The PDK used here is ASAP7 with modified .lib files: the timing, capacitance and power values were changed, while the .lef, .gds and wire RC files are unchanged. All results below are for the modified .lib, and differ from what the original PDK gives.

## config.mk

```make
export PLATFORM = asap7
export DESIGN_NAME = led_matrix_scan_scroller
export DESIGN_NICKNAME = d
export VERILOG_FILES = /design/src/rtl/led_matrix_scan_scroller.sv
export SDC_FILE = /design/constraint.sdc
export NUM_CORES = 1
export LEC_CHECK = 0
export BUFFER_PORTS_ARGS = -buffer_cell BUFx4_ASAP7_75t_R
export CAP_MARGIN = 30
export CORE_UTILIZATION = 60
export CORNER = TC
export CTS_BUF_LIST = BUFx16f_ASAP7_75t_R
export CTS_CLUSTER_SIZE = 8
export DETAILED_ROUTE_END_ITERATION = 6
export HOLD_SLACK_MARGIN = 2.0
export PLACE_DENSITY = 0.81
export SLEW_MARGIN = 25
export SYNTH_ARGS = -nofsm -noshare
export SYNTH_HDL_FRONTEND = slang
export SYNTH_SLANG_ARGS = --single-unit
export TC_NLDM_LIB_FILES = /design/modified/asap7sc7p5t_AO_RVT_TT_nldm_211120.lib /design/modified/asap7sc7p5t_INVBUF_RVT_TT_nldm_220122.lib /design/modified/asap7sc7p5t_OA_RVT_TT_nldm_211120.lib /design/modified/asap7sc7p5t_SIMPLE_RVT_TT_nldm_211120.lib /design/modified/asap7sc7p5t_SEQ_RVT_TT_nldm_220123.lib
```

## constraint.sdc

```tcl
# times in ps, capacitances in fF
create_clock -name clk -period 560 [get_ports clk]
set_input_delay 84 -clock clk [delete_from_list [all_inputs] [get_ports clk]]
set_output_delay 84 -clock clk [all_outputs]
set_load 2 [all_outputs]
```

## src/rtl/led_matrix_scan_scroller.sv

```systemverilog
// Column-multiplexed LED matrix driver: DEPTH-column bitmap buffer, WINDOW-column scan,
// per-slot brightness PWM and frame-synchronous wrap-around horizontal scrolling.
module led_matrix_scan_scroller #(
   parameter int ROWS          = 4,
   parameter int WINDOW        = 4,
   parameter int DEPTH         = 16,
   parameter int SCAN_DIV      = 1000,
   parameter int SCROLL_FRAMES = 8
) (
   input  logic                     clk,
   input  logic                     rst_n,
   input  logic                     wr_en,
   input  logic [$clog2(DEPTH)-1:0] wr_addr,
   input  logic [ROWS-1:0]          wr_data,
   input  logic                     scroll_en,
   input  logic                     scroll_dir,
   input  logic [3:0]               brightness,
   output logic [WINDOW-1:0]        col_sel,
   output logic [ROWS-1:0]          row_out,
   output logic                     frame_tick
);

   localparam int AW = $clog2(DEPTH);
   localparam int CW = (WINDOW > 1) ? $clog2(WINDOW) : 1;
   localparam int SW = $clog2(SCAN_DIV);
   localparam int FW = (SCROLL_FRAMES > 1) ? $clog2(SCROLL_FRAMES) : 1;
   localparam int TW = SW + 5;

   logic [SW-1:0]   slot_cnt;
   logic [CW-1:0]   col_idx;
   logic [AW-1:0]   offset;
   logic [FW-1:0]   frame_cnt;
   logic [ROWS-1:0] col_data;
   logic [3:0]      bright_q;
   logic [ROWS-1:0] buffer [DEPTH];

   logic            slot_start;
   logic            slot_last;
   logic            col_last;
   logic            frame_wrap;
   logic            lit;
   logic [AW-1:0]   rd_idx;
   logic [ROWS-1:0] cur_data;
   logic [3:0]      cur_bright;
   logic [TW-1:0]   thr;

   // NOTE: every signal is assigned on every pass through this block, so no latch can be inferred.
   always_comb begin
      slot_start = (slot_cnt == '0);
      slot_last  = (slot_cnt == SW'(SCAN_DIV - 1));
      col_last   = (col_idx == CW'(WINDOW - 1));
      frame_wrap = slot_last && col_last;
      rd_idx     = offset + AW'(col_idx);
      // The slot-start cycle uses the fresh read so the first lit cycle already shows the new column.
      cur_data   = slot_start ? buffer[rd_idx] : col_data;
      cur_bright = slot_start ? brightness : bright_q;
      thr        = ((TW'(cur_bright) + TW'(1)) * TW'(SCAN_DIV)) >> 4;
      lit        = (TW'(slot_cnt) < thr);
   end

   // NOTE: registers use non-blocking assignments so every flop samples pre-edge values.
   always_ff @(posedge clk or negedge rst_n) begin
      if (!rst_n) begin
         slot_cnt   <= '0;
         col_idx    <= '0;
         offset     <= '0;
         frame_cnt  <= '0;
         col_data   <= '0;
         bright_q   <= '0;
         col_sel    <= '0;
         row_out    <= '0;
         frame_tick <= 1'b0;
      end else begin
         slot_cnt <= slot_last ? '0 : slot_cnt + SW'(1);
         if (slot_last) begin
            col_idx <= col_last ? '0 : col_idx + CW'(1);
         end
         if (slot_start) begin
            col_data <= cur_data;
            bright_q <= cur_bright;
         end
         col_sel    <= lit ? (WINDOW'(1) << col_idx) : '0;
         row_out    <= lit ? cur_data : '0;
         frame_tick <= frame_wrap;
         // Offset moves only together with col_idx returning to 0, so a frame never mixes offsets.
         if (frame_wrap) begin
            if (!scroll_en) begin
               frame_cnt <= '0;
            end else if (frame_cnt == FW'(SCROLL_FRAMES - 1)) begin
               frame_cnt <= '0;
               offset    <= scroll_dir ? offset - AW'(1) : offset + AW'(1);
            end else begin
               frame_cnt <= frame_cnt + FW'(1);
            end
         end
      end
   end

   // NOTE: the buffer is held in flops with an explicit reset so a reset always blanks stale bitmap content.
   always_ff @(posedge clk or negedge rst_n) begin
      if (!rst_n) begin
         for (int i = 0; i < DEPTH; i++) begin
            buffer[i] <= '0;
         end
      end else if (wr_en) begin
         buffer[wr_addr] <= wr_data;
      end
   end

endmodule
```

## asap7_excerpts/config.mk

```make
# Excerpt of asap7/config.mk
# The design's config.mk overrides what is set with ?=.
export DONT_USE_CELLS          = *x1p*_ASAP7* *xp*_ASAP7*
export DONT_USE_CELLS          += SDF* ICG*
export IO_PLACER_H             ?= M4
export IO_PLACER_V             ?= M5
export PLACE_DENSITY ?= 0.60
export MIN_ROUTING_LAYER       ?= M2
export MIN_CLK_ROUTING_LAYER   ?= M4
export MAX_ROUTING_LAYER       ?= M7
```

## asap7_excerpts/tech.lef

```lef
# Excerpt of asap7/lef/asap7_tech_1x_201209.lef
LAYER M1
  TYPE ROUTING ;
  DIRECTION VERTICAL ;
  PITCH 0.036 ;
  WIDTH 0.018 ;
END M1
LAYER M2
  TYPE ROUTING ;
  DIRECTION HORIZONTAL ;
  WIDTH 0.018 ;
  PITCH 0.045 0.036 ;
END M2
LAYER M3
  TYPE ROUTING ;
  DIRECTION VERTICAL ;
  PITCH 0.036 ;
  WIDTH 0.018 ;
END M3
LAYER M4
  TYPE ROUTING ;
  DIRECTION HORIZONTAL ;
  PITCH 0.048 ;
  WIDTH 0.024 ;
END M4
LAYER M5
  TYPE ROUTING ;
  DIRECTION VERTICAL ;
  PITCH 0.048 ;
  WIDTH 0.024 ;
END M5
LAYER M6
  TYPE ROUTING ;
  DIRECTION HORIZONTAL ;
  PITCH 0.064 ;
  WIDTH 0.032 ;
END M6
LAYER M7
  TYPE ROUTING ;
  DIRECTION VERTICAL ;
  PITCH 0.064 ;
  WIDTH 0.032 ;
  TYPE ROUTING ;
  DIRECTION VERTICAL ;
END M7
# Excerpt of asap7/lef/asap7sc7p5t_28_R_1x_220121a.lef
SITE asap7sc7p5t
  CLASS CORE ;
  SIZE 0.054 BY 0.270 ;
END asap7sc7p5t
```

## asap7_excerpts/setRC.tcl

```tcl
# Excerpt of asap7/setRC.tcl
# kohm/um and fF/um, for estimates until the routed wires are extracted.
set_layer_rc -layer M2 -resistance 4.62311E-02 -capacitance 1.84542E-01
set_layer_rc -layer M3 -resistance 3.63251E-02 -capacitance 1.53955E-01
set_layer_rc -layer M4 -resistance 2.03083E-02 -capacitance 1.89434E-01
set_layer_rc -layer M5 -resistance 1.93005E-02 -capacitance 1.71593E-01
set_layer_rc -layer M6 -resistance 1.18619E-02 -capacitance 1.76146E-01
set_layer_rc -layer M7 -resistance 1.25311E-02 -capacitance 1.47030E-01
set_wire_rc -signal -resistance 3.23151E-02 -capacitance 1.73323E-01
set_wire_rc -clock -resistance 5.13971E-02 -capacitance 1.44549E-01
```

## asap7_excerpts/modified/cells.lib

```liberty
/* Modified .lib (not the original ASAP7 values) */
/* Excerpt of the modified library that the flow read. It holds, for a selection of cell families,
   the type with the most instances after synthesis (run 1). Some cells of the worst setup path
   after synthesis (run 1) are included. Delay tables are given for some arcs of that path, cut to
   the rows and columns near its slews and loads. Of an arc's conditions, only those that set its
   delay on the path are kept. The other tables are samples, cut to their first index points. All
   files have the units and conditions of the first. Other cells, attributes and tables are omitted.
   */
/* /design/modified/asap7sc7p5t_AO_RVT_TT_nldm_211120.lib (modified) */
library (asap7sc7p5t_AO_RVT_TT_nldm_211120) {
  delay_model : table_lookup;
  capacitive_load_unit (1,ff);
  leakage_power_unit : "1pW";
  time_unit : "1ps";
  voltage_unit : "1V";
  nom_voltage : 0.7;
  lu_table_template (delay_template_7x7_x1) {
    variable_1 : input_net_transition;
    variable_2 : total_output_net_capacitance;
  }
  cell (AO21x1_ASAP7_75t_R) {
    area : 0.08748;
    leakage_power () {
      value : 129.826;
    }
    pin (Y) {
      direction : output;
      function : "(A1 * A2) + (B)";
      max_capacitance : 46.08;
      timing () {
        related_pin : "A1";
        timing_sense : positive_unate;
        timing_type : combinational;
        cell_rise (delay_template_7x7_x1) {
          index_1 ("5, 10, 20");
          index_2 ("0.72, 1.44, 2.88");
          values ( \
            "13.2945, 15.9039, 20.6454", \
            "14.1779, 16.786, 21.5232", \
            "15.8006, 18.4114, 23.1582" \
          );
        }
      }
    }
    pin (A1) {
      direction : input;
      capacitance : 0.583826;
      rise_capacitance : 0.583826;
      fall_capacitance : 0.574853;
    }
    pin (A2) {
      direction : input;
      capacitance : 0.598521;
      rise_capacitance : 0.598521;
      fall_capacitance : 0.59809;
    }
    pin (B) {
      direction : input;
      capacitance : 0.599274;
      rise_capacitance : 0.592735;
      fall_capacitance : 0.599274;
    }
  }
}
/* /design/modified/asap7sc7p5t_INVBUF_RVT_TT_nldm_220122.lib (modified) */
library (asap7sc7p5t_INVBUF_RVT_TT_nldm_211120) {
  lu_table_template (delay_template_7x7_x1) {
    variable_1 : input_net_transition;
    variable_2 : total_output_net_capacitance;
  }
  cell (BUFx2_ASAP7_75t_R) {
    area : 0.0729;
    leakage_power () {
      value : 240.11;
    }
    pin (Y) {
      direction : output;
      function : "A";
      max_capacitance : 92.16;
      timing () {
        related_pin : "A";
        timing_sense : positive_unate;
        timing_type : combinational;
        cell_fall (delay_template_7x7_x1) {
          index_1 ("10, 20, 40, 80");
          index_2 ("1.44, 2.88, 5.76, 11.52");
          values ( \
            "13.3018, 15.3283, 18.8021, 25.1901", \
            "15.7306, 17.7006, 21.1302, 27.5855", \
            "19.9791, 22.0583, 25.5458, 31.9594", \
            "25.8394, 28.0795, 31.7465, 38.2294" \
          );
        }
      }
    }
    pin (A) {
      direction : input;
      capacitance : 0.55565;
      rise_capacitance : 0.55565;
      fall_capacitance : 0.555599;
    }
  }
  cell (INVx1_ASAP7_75t_R) {
    area : 0.04374;
    leakage_power () {
      value : 66.5064;
    }
    pin (Y) {
      direction : output;
      function : "!A";
      max_capacitance : 46.08;
      timing () {
        related_pin : "A";
        timing_sense : negative_unate;
        timing_type : combinational;
        cell_rise (delay_template_7x7_x1) {
          index_1 ("5, 10, 20");
          index_2 ("0.72, 1.44");
          values ( \
            "4.90408, 6.98729", \
            "6.17655, 8.24729", \
            "8.23117, 10.8407" \
          );
        }
      }
    }
    pin (A) {
      direction : input;
      capacitance : 0.700519;
      rise_capacitance : 0.700519;
      fall_capacitance : 0.700201;
    }
  }
}
/* /design/modified/asap7sc7p5t_OA_RVT_TT_nldm_211120.lib (modified) */
library (asap7sc7p5t_OA_RVT_TT_nldm_211120) {
  lu_table_template (delay_template_7x7_x1) {
    variable_1 : input_net_transition;
    variable_2 : total_output_net_capacitance;
  }
  power_lut_template (power_template_7x7_x1) {
    variable_1 : input_transition_time;
    variable_2 : total_output_net_capacitance;
  }
  cell (OA21x2_ASAP7_75t_R) {
    area : 0.10206;
    leakage_power () {
      value : 184.935;
    }
    pin (Y) {
      direction : output;
      function : "(A1 * B) + (A2 * B)";
      max_capacitance : 92.16;
      timing () {
        related_pin : "B";
        timing_sense : positive_unate;
        timing_type : combinational;
        when : "(A1 * !A2)";
        cell_fall (delay_template_7x7_x1) {
          index_1 ("10, 20, 40");
          index_2 ("1.44, 2.88");
          values ( \
            "23.0134, 26.6849", \
            "27.4382, 31.1097", \
            "34.9252, 38.7363" \
          );
        }
      }
      internal_power () {
        related_pin : "B";
        when : "(!A1 * A2)";
        rise_power (power_template_7x7_x1) {
          index_1 ("5, 10, 20");
          index_2 ("1.44, 2.88");
          values ( \
            "0.156185, 0.163733", \
            "0.152855, 0.160175", \
            "0.149093, 0.152481" \
          );
        }
      }
    }
    pin (A1) {
      direction : input;
      capacitance : 0.460388;
      rise_capacitance : 0.45413;
      fall_capacitance : 0.460388;
    }
    pin (A2) {
      direction : input;
      capacitance : 0.48546;
      rise_capacitance : 0.484657;
      fall_capacitance : 0.48546;
    }
    pin (B) {
      direction : input;
      capacitance : 0.475303;
      rise_capacitance : 0.475303;
      fall_capacitance : 0.469042;
    }
  }
}
/* /design/modified/asap7sc7p5t_SIMPLE_RVT_TT_nldm_211120.lib (modified) */
library (asap7sc7p5t_SIMPLE_RVT_TT_nldm_211120) {
  lu_table_template (delay_template_7x7_x1) {
    variable_1 : input_net_transition;
    variable_2 : total_output_net_capacitance;
  }
  power_lut_template (power_template_7x7_x1) {
    variable_1 : input_transition_time;
    variable_2 : total_output_net_capacitance;
  }
  cell (AND3x1_ASAP7_75t_R) {
    area : 0.08748;
    leakage_power () {
      value : 153.155;
    }
    pin (Y) {
      direction : output;
      function : "(A * B * C)";
      max_capacitance : 46.08;
      timing () {
        related_pin : "C";
        timing_sense : positive_unate;
        timing_type : combinational;
        cell_fall (delay_template_7x7_x1) {
          index_1 ("5, 10, 20");
          index_2 ("0.72, 1.44");
          values ( \
            "12.9384, 15.2343", \
            "14.5008, 16.7886", \
            "17.4183, 19.6993" \
          );
        }
      }
    }
    pin (A) {
      direction : input;
      capacitance : 0.548472;
      rise_capacitance : 0.547865;
      fall_capacitance : 0.548472;
    }
    pin (B) {
      direction : input;
      capacitance : 0.514304;
      rise_capacitance : 0.514304;
      fall_capacitance : 0.503224;
    }
    pin (C) {
      direction : input;
      capacitance : 0.51363;
      rise_capacitance : 0.51363;
      fall_capacitance : 0.501528;
    }
  }
  cell (FAx1_ASAP7_75t_R) {
    area : 0.20412;
    leakage_power () {
      value : 358.599;
    }
    pin (CON) {
      direction : output;
      function : "(!A * !B) + (!A * !CI) + (!B * !CI)";
      max_capacitance : 46.08;
    }
    pin (SN) {
      direction : output;
      function : "(A * B * !CI) + (A * !B * CI) + (!A * B * CI) + (!A * !B * !CI)";
      max_capacitance : 46.08;
      timing () {
        related_pin : "CON";
        timing_sense : negative_unate;
        timing_type : combinational_fall;
        when : "(A * B * !CI)";
        cell_fall (delay_template_7x7_x1) {
          index_1 ("20, 40, 80");
          index_2 ("1.44, 2.88, 5.76");
          values ( \
            "17.956, 24.4949, 37.5514", \
            "23.6381, 31.6329, 44.8891", \
            "31.1593, 41.8745, 58.7254" \
          );
        }
      }
    }
    pin (A) {
      direction : input;
      capacitance : 1.97312;
      rise_capacitance : 1.96915;
      fall_capacitance : 1.97312;
    }
    pin (B) {
      direction : input;
      capacitance : 2.15645;
      rise_capacitance : 2.15553;
      fall_capacitance : 2.15645;
    }
    pin (CI) {
      direction : input;
      capacitance : 1.61402;
      rise_capacitance : 1.61168;
      fall_capacitance : 1.61402;
    }
  }
  cell (NAND2x1_ASAP7_75t_R) {
    area : 0.08748;
    leakage_power () {
      value : 198.893;
    }
    pin (Y) {
      direction : output;
      function : "(!A) + (!B)";
      max_capacitance : 46.08;
      timing () {
        related_pin : "A";
        timing_sense : negative_unate;
        timing_type : combinational;
        cell_rise (delay_template_7x7_x1) {
          index_1 ("5, 10, 20");
          index_2 ("0.72, 1.44, 2.88");
          values ( \
            "11.7261, 15.0757, 21.6088", \
            "13.6645, 17.124, 23.6353", \
            "17.7983, 21.1926, 27.7846" \
          );
        }
      }
      internal_power () {
        related_pin : "B";
        rise_power (power_template_7x7_x1) {
          index_1 ("5, 10");
          index_2 ("0.72, 1.44");
          values ( \
            "0.157055, 0.163302", \
            "0.150876, 0.155771" \
          );
        }
      }
    }
    pin (A) {
      direction : input;
      capacitance : 1.01989;
      rise_capacitance : 1.01989;
      fall_capacitance : 0.98259;
    }
    pin (B) {
      direction : input;
      capacitance : 1.02004;
      rise_capacitance : 1.01851;
      fall_capacitance : 1.02004;
    }
  }
  cell (NOR2x1_ASAP7_75t_R) {
    area : 0.08748;
    leakage_power () {
      value : 118.991;
    }
    pin (Y) {
      direction : output;
      function : "(!A * !B)";
      max_capacitance : 46.08;
      timing () {
        related_pin : "B";
        timing_sense : negative_unate;
        timing_type : combinational;
        cell_fall (delay_template_7x7_x1) {
          index_1 ("40, 80, 160");
          index_2 ("1.44, 2.88");
          values ( \
            "17.8127, 23.8459", \
            "23.6241, 31.945", \
            "31.7148, 43.0354" \
          );
        }
      }
    }
    pin (A) {
      direction : input;
      capacitance : 0.781061;
      rise_capacitance : 0.75172;
      fall_capacitance : 0.781061;
    }
    pin (B) {
      direction : input;
      capacitance : 0.7934;
      rise_capacitance : 0.7934;
      fall_capacitance : 0.791474;
    }
  }
  cell (OR3x1_ASAP7_75t_R) {
    area : 0.08748;
    leakage_power () {
      value : 141.265;
    }
    pin (Y) {
      direction : output;
      function : "(A) + (B) + (C)";
      max_capacitance : 46.08;
      timing () {
        related_pin : "C";
        timing_sense : positive_unate;
        timing_type : combinational;
        cell_fall (delay_template_7x7_x1) {
          index_1 ("10, 20, 40");
          index_2 ("0.72, 1.44");
          values ( \
            "34.0166, 38.2248", \
            "36.4601, 40.6625", \
            "40.775, 45.0188" \
          );
        }
      }
    }
    pin (A) {
      direction : input;
      capacitance : 0.567849;
      rise_capacitance : 0.567849;
      fall_capacitance : 0.565836;
    }
    pin (B) {
      direction : input;
      capacitance : 0.53094;
      rise_capacitance : 0.520073;
      fall_capacitance : 0.53094;
    }
    pin (C) {
      direction : input;
      capacitance : 0.531214;
      rise_capacitance : 0.519334;
      fall_capacitance : 0.531214;
    }
  }
  cell (TIEHIx1_ASAP7_75t_R) {
    area : 0.04374;
    leakage_power () {
      value : 1.01713;
    }
    pin (H) {
      direction : output;
      function : "1";
    }
  }
  cell (XNOR2x2_ASAP7_75t_R) {
    area : 0.16038;
    leakage_power () {
      value : 257.825;
    }
    pin (Y) {
      direction : output;
      function : "(A * B) + (!A * !B)";
      max_capacitance : 92.16;
      timing () {
        related_pin : "A";
        timing_sense : positive_unate;
        timing_type : combinational;
        when : "B";
        cell_rise (delay_template_7x7_x1) {
          index_1 ("5, 10");
          index_2 ("1.44, 2.88");
          values ( \
            "23.2379, 27.1596", \
            "24.4631, 28.3843" \
          );
        }
      }
    }
    pin (A) {
      direction : input;
      capacitance : 1.00183;
      rise_capacitance : 0.997445;
      fall_capacitance : 1.00183;
    }
    pin (B) {
      direction : input;
      capacitance : 0.968558;
      rise_capacitance : 0.968558;
      fall_capacitance : 0.860843;
    }
  }
}
/* /design/modified/asap7sc7p5t_SEQ_RVT_TT_nldm_220123.lib (modified) */
library (asap7sc7p5t_SEQ_RVT_TT_nldm_220123) {
  lu_table_template (delay_template_7x7) {
    variable_1 : input_net_transition;
    variable_2 : total_output_net_capacitance;
  }
  power_lut_template (passive_power_template_7x1) {
    variable_1 : input_transition_time;
  }
  cell (DFFASRHQNx1_ASAP7_75t_R) {
    area : 0.37908;
    leakage_power () {
      value : 646.363;
    }
    pin (QN) {
      direction : output;
      function : "IQN";
      max_capacitance : 46.08;
      timing () {
        related_pin : "CLK";
        timing_sense : non_unate;
        timing_type : rising_edge;
        cell_rise (delay_template_7x7) {
          index_1 ("5, 10");
          index_2 ("5.76, 11.52, 23.04");
          values ( \
            "72.78, 95.116, 137.44", \
            "74.3713, 96.7076, 139.03" \
          );
        }
      }
    }
    pin (CLK) {
      direction : input;
      capacitance : 0.41198;
      rise_capacitance : 0.41198;
      fall_capacitance : 0.410375;
      internal_power () {
        when : "(!D * !RESETN * !SETN * !QN)";
        rise_power (passive_power_template_7x1) {
          index_1 ("5, 10");
          values ( \
            "0.208271, 0.206004" \
          );
        }
      }
    }
    pin (D) {
      direction : input;
      capacitance : 0.499894;
      rise_capacitance : 0.499894;
      fall_capacitance : 0.497292;
    }
    pin (RESETN) {
      direction : input;
      capacitance : 0.658413;
      rise_capacitance : 0.658413;
      fall_capacitance : 0.656218;
    }
    pin (SETN) {
      direction : input;
      capacitance : 0.960711;
      rise_capacitance : 0.958744;
      fall_capacitance : 0.960711;
    }
    ff (IQN,IQNN) {
      clear : "!SETN";
      clocked_on : "CLK";
      next_state : "!D";
      preset : "!RESETN";
    }
  }
}
```

Results with the modified .lib:
# The excerpt's cells in the synthesized netlist (run 1)
[synth_cells_by_type]
columns = ["lib_cell", "count", "total_area_um2"]
rows = [
  ["DFFASRHQNx1", 100, 37.908],
  ["NAND2x1", 56, 4.899],
  ["AO21x1", 49, 4.287],
  ["OA21x2", 45, 4.593],
  ["INVx1", 44, 1.925],
  ["NOR2x1", 35, 3.062],
  ["BUFx2", 31, 2.260],
  ["OR3x1", 29, 2.537],
  ["AND3x1", 27, 2.362],
  ["XNOR2x2", 10, 1.604],
  ["FAx1", 2, 0.408],
  ["TIEHIx1", 1, 0.044],
  ["other types (24)", 135, 15.892],
  ["total", 564, 81.779],
]

# Slew, load and delay along the worst setup path after synthesis (run 1)
# No wires, ideal clock.
[synth_launch]
path_kind = "register to register"
launch_clk_at_ps = 0.0
[synth_arcs]
columns = ["lib_cell", "arc", "edges", "input_transition_ps", "load_cap_fF", "arc_delay_ps", "t_out_ps"]
rows = [
  ["DFFASRHQNx1", "CLK->QN", "rise->rise", 0.0, 6.66, 74.7, 74.7],
  ["NOR2x1", "B->Y", "rise->fall", 65.0, 1.61, 22.3, 97.0],
  ["FAx1", "CI->CON", "fall->rise", 23.7, 2.47, 39.1, 136.1],
  ["FAx1", "CON->SN", "rise->fall", 63.9, 1.87, 31.0, 167.2],
  ["BUFx2", "A->Y", "fall->fall", 47.2, 6.47, 27.5, 194.6],
  ["OA211x2", "C->Y", "fall->fall", 17.7, 0.53, 47.6, 242.2],
  ["OR3x1", "C->Y", "fall->fall", 15.3, 0.32, 33.0, 275.2],
  ["OA211x2", "B->Y", "fall->fall", 10.9, 0.53, 42.5, 317.8],
  ["OR3x1", "B->Y", "fall->fall", 15.3, 0.47, 33.5, 351.2],
  ["OA21x2", "B->Y", "fall->fall", 12.0, 0.56, 21.7, 372.9],
  ["BUFx2", "A->Y", "fall->fall", 10.3, 1.00, 12.8, 385.7],
  ["AND3x1", "C->Y", "fall->fall", 5.5, 0.50, 12.4, 398.0],
]
[synth_path_end]
arrival_ps = 398.0
t_required_ps = 552.8
path_slack_ps = 154.8

Results with the modified .lib:
==> reports/metrics.cfg, run 1 <==
[run_status]
outcome = finished, final reports clean

[place]
place.gp.congestion = 0.547
dp_cells = 739
io_buffers = 25
placed_area_um2 = 88.7
place_hpwl_um = 1000

[synthesis]
ys_seq_elements = 100
synth_top_area_cell = DFFASRHQNx1
synth_common_cells = DFFASRHQNx1, NAND2x1, AO21x1
async_flop_share = 1.00
synth_cell_types = 36
ys_seq_area_frac = 0.464
syn_inst = 564
yosys-top-cells-area = DFFASRHQNx1, NAND2x1, OA21x2
synth_most_common_cell = DFFASRHQNx1
syn_area_per_cell_um2 = 0.145
ys.flop_type = DFFASRHQNx1
syn_area_um2 = 81.8
synth_top_area_share = 0.464
ys_warn_count = 1

[routing]
drc = 0
firstDrtPassIters = 4
routedWlPerCell_um = 1.93
antenna_left = 0
vias = 5321
wl_um = 1450
drt_iter0_markers = 118
routed_via_density = 7.05

[floorplanning]
core_region_area_um2 = 132
die_w_um = 13.7
die_height_um = 13.7
start_util = 0.621
boundaryPins = 26
dieArea_um2 = 187
rows = 42

[layout]
area_growth_pct = 12.9
post-route-cell-area_um2 = 92.3
fin_util = 0.701
nNetsFinal = 685
layout-drive-gt1-share = 0.262
diodes = 0
final_cell_count_no_fill = 755

[global_routing]
use_m4 = 0.0231
grt_pass1_wl_um = 2360
grt_usage = 0.0998
grt.overflow.total = 0
m3_usage = 0.214
grt-busiest-layer = M2
gr-usage-m2 = 0.225
grt_pass1_vias = 4884
grt_max_degree = 101

[power_and_ir_drop]
power_density_mw_per_mm2 = 5220
leakage_nw = 109
ir_drop_mv = 2.48

[timing]
finalHoldViolCount = 0
setup_tns_ps = 0
skew_ps = 4.89
setup_viol = 0
rsz0062_at_grt = false
relSlewSlack = 0.509
post-route-min-period_ps = 433
fin_crit_sh = 0.773
slew_violations = 0
tightest_slew_ps = 157
timing.fmax_ghz = 2.31

[worst_setup_path]
end_kind = flop
cp.required_ps = 584
path_max_fanout = 32
crit_type = flop to flop
start_kind = flop
cp_data_arrival_time_ps = 457

[cts]
cts_hold_buf = 0
numClockSinks = 100
cts_tree = done
cts_setup_buffers = 0
clk_latency_ps = 34
cts.clk_slew.worst_paths_ps = 9
cts_buffers = 9
cts-htree-levels = 3
cts_resized = 0
root_buffer = BUFx16f
clock_tree.buffer_depth = 2

[job]
drv_cap = 0

[worst_hold_path]
hp-class = flop to flop

where the power goes:
part / internal, mW / total (mW) / switching, mW
logic: 0.0538 / 0.0996 / 0.0457
registers: 0.173 / 0.198 / 0.0248
clock network: 0.101 / 0.185 / 0.0833
total: 0.328 / 0.482 / 0.154
worst max-delay path: stages (launching register included):
cell	delay [ps]
DFFASRHQNx1	79
NOR2x1	24
FAx1	67
BUFx3	31
OA211x2	65
OR3x1	34
OA211x2	43
OR3x1	34
OA21x2	24
AND3x1	16
per-stage QoR:
step | worst slack [ps] | hold WS (ps) | power, mW
2_1_floorplan | 155 | 55.1 | 0.279
3_3_place_gp | 143 | 60.0 | 0.296
3_5_place_dp | 136 | 60.5 | 0.298
4_1_cts | 132 | 62.6 | 0.483
5_1_grt | 117 | 65.9 | 0.497
6_report | 127 | 62.7 | 0.482
sequential cells by signal, summed over array words and instances, names as in the netlist, 2 cells and up:
signal	cells
col_idx	2
buffer	64
col_sel	4
slot_cnt	10
row_out	4
offset	4
col_data	4
bright_q	4
frame_cnt	3
layout make-up:
cell class,instances,area (µm²)
inverters,46,2.07
tie cells,100,4.37
clock inverters,6,0.452
flip-flops and latches,100,37.9
clock buffers,10,3.21
multi-input cells,383,39.2
repair buffers,26,2.64
well taps,84,2.45
fillers,652,39.3
metal layers:
layer	wire length, µm	up-vias
M2	524	3018
M4	126	22
M7	0	-
M3	777	266
M5	27	0
M1	-	2015
M6	0	0
kinds of logic after synthesis:
| group | Yosys count | share of synthesized area |
|---|---|---|
| buf+inv | 80 | 0.0562 |
| fa+ha+maj | 2 | 0.00499 |
| other cells | 1 | 0.000535 |
| xor+xnor | 18 | 0.0355 |
| simple gates | 213 | 0.237 |
| compound gates | 150 | 0.202 |
| flops | 100 | 0.464 |
cell usage in the layout (no fill, tap or decap), drive strengths merged, types with 27 or more instances in the layout:
cell / instances
DFFASRHQN: 100
TIEHI: 100
NAND2: 57
INV: 52
AO21: 49
OA21: 45
BUF: 36
NOR2: 35
OR3: 30
AND3: 27
path summary, 6_finish.rpt:
check	slack [ps]	to	from	cells after the start
worst max-delay path	127	row_out[1]	offset[0]	9
worst min-delay path	63	slot_cnt[0]	slot_cnt[0]	0
worst max register to register	127	row_out[1]	offset[0]	9
worst min register to register	63	slot_cnt[0]	slot_cnt[0]	0
max in group asynchronous	445	buffer[4]	rst_n	1
min in group asynchronous	72	frame_tick	rst_n	1
Note: power is estimated with default switching activity, not from simulation.
==> run 2, diff against run 1 <==
clock period = 448 ps   (was 560 ps; I/O delays follow)
Results with the modified .lib:
==> run 2 against run 1 <==
Sequential power up 24%. Hold slack got worse by 20 ps. Clock skew decreased by 1.3 ps. Largest cell class unchanged. Highest routed layer unchanged.
==> reports/metrics.cfg, run 2 (synthesis gave the netlist of run 1 again) <==
[run_status]
outcome = finished, final reports clean

[global_routing]
m3_usage = 0.211
grt.overflow.total = 0
grt_pass1_wl_um = 2400
grt_pass1_vias = 4943
grt_usage = 0.101
grt-busiest-layer = M2
grt_max_degree = 101
use_m4 = 0.0218
gr-usage-m2 = 0.233

[routing]
wl_um = 1440
firstDrtPassIters = 4
drc = 0
routedWlPerCell_um = 1.88
drt_iter0_markers = 152
routed_via_density = 7.05
antenna_left = 0
vias = 5390

[timing]
setup_tns_ps = 0
post-route-min-period_ps = 407
timing.fmax_ghz = 2.46
fin_crit_sh = 0.908
rsz0062_at_grt = false
setup_viol = 0
tightest_slew_ps = 191
relSlewSlack = 0.403
finalHoldViolCount = 0
skew_ps = 3.56
slew_violations = 0

[worst_setup_path]
cpLargestDelayFamily = compound AO/OA/AOI/OAI gates
crit_chain = INVx1 > FAx1 > BUFx6f > OA211x2 > OR3x1 > OA211x2 > OR3x1 > OA21x2 > AND3x1
crit_type = flop to flop
critPathBufInv = 2
cp.required_ps = 472
start_kind = flop
cp_data_arrival_time_ps = 431
max_stage_delay_ps = 72
crit_path_top_delay_cell = DFFASRHQNx1
path_max_fanout = 32
end_kind = flop

[layout]
area_growth_pct = 13.5
largestRegisters = buffer (64), slot_cnt (10)
diodes = 0
final_cell_mix = DFFASRHQNx1, TIEHIx1, NAND2x1
nFillCells = 671
largest_reg_flops = 64
top_register = buffer
regArea_um2 = 37.9
final_cell_count_no_fill = 764
multiInputGateArea_um2 = 39.2
nNetsFinal = 695
layout-drive-gt1-share = 0.269

[cts]
cts-htree-levels = 3
cts.clk_slew.worst_paths_ps = 8
cts_resized = 0
cts_setup_buffers = 0
clk_latency_ps = 32
cts_buffers = 9
numClockSinks = 100
cts_tree = done
cts_hold_buf = 0
root_buffer = BUFx16f
clock_tree.buffer_depth = 2

[power_and_ir_drop]
leakage_nw = 112
power_density_mw_per_mm2 = 6240
ir_drop_mv = 2.82
power_mw = 0.579

[floorplanning]
core_region_area_um2 = 132
boundaryPins = 26
start_util = 0.621
rows = 42
die_height_um = 13.7
die_w_um = 13.7
dieArea_um2 = 187

[place]
place_hpwl_um = 1010
io_buffers = 25
dp_cells = 749
place.gp.congestion = 0.535

[job]
drv_cap = 0

[worst_hold_path]
hp-class = input port to asynchronous set/reset pin

[run 2: cell count changes in the layout (fill, tap and decap cells not counted)]
cell / delta
INVx6: -1
BUFx6f: +1
INVx3: -1
BUFx3: +9
INVx1: +2
BUFx16f: -1
[run 2: layout make-up]
type / instances / area share
Timing Repair Buffer: 36 / 0.0385
Tap cell: 84 / 0.0264
Multi-Input combinational cell: 383 / 0.423
Sequential cell: 100 / 0.408
Inverter: 46 / 0.0223
Clock buffer: 9 / 0.0311
Tie cell: 100 / 0.0471
Clock inverter: 6 / 0.00377
[run 2: path summary, 6_finish.rpt]
kind                            slack, ps        start          end  depth (start not counted)
worst max register to register         41    offset[1]   row_out[1]                          9
worst min register to register         59  slot_cnt[0]  slot_cnt[0]                          1
min in group clk                       59  slot_cnt[0]  slot_cnt[0]                          1
worst max-delay path                   41    offset[1]   row_out[1]                          9
max in group asynchronous             344        rst_n    buffer[1]                          1
worst min-delay path                   42        rst_n   frame_tick                          1
[run 2: worst register-to-register path, stage by stage (launching register included)]
cell and delay, ps:
DFFASRHQNx1 72, INVx1 17, FAx1 69, BUFx6f 25
OA211x2 62, OR3x1 34, OA211x2 43, OR3x1 37
OA21x2 26, AND3x1 16
[run 2: power breakdown]
| part | leakage (nW) | internal, mW | switching [mW] |
|---|---|---|---|
| clock network | 8.50 | 0.113 | 0.0958 |
| logic | 62.7 | 0.0673 | 0.0570 |
| registers | 40.9 | 0.216 | 0.0297 |
| total | 112 | 0.397 | 0.182 |
[run 2: metrics by stage]
step / util / worst slack, ps / area, µm² / hold WS, ps
final: 0.705 / 41.4 / 92.8 / 42.4
after CTS: 0.705 / 41.7 / 92.8 / 59.2
after global placement: 0.681 / 53.4 / 89.6 / 57.7
after global routing: 0.705 / 31.9 / 92.8 / 51.1
after floorplan: - / 42.8 / 86.1 / 47.7
after detailed placement: 0.681 / 41.5 / 89.6 / 59.8
[run 2: metal layers]
layer	share of wire	vias up	wire, µm
M1	-	2035	-
M2	0.35	3006	508
M3	0.53	319	762
M4	0.092	30	132
M5	0.022	0	32
M6	0	0	0
M7	0	-	0
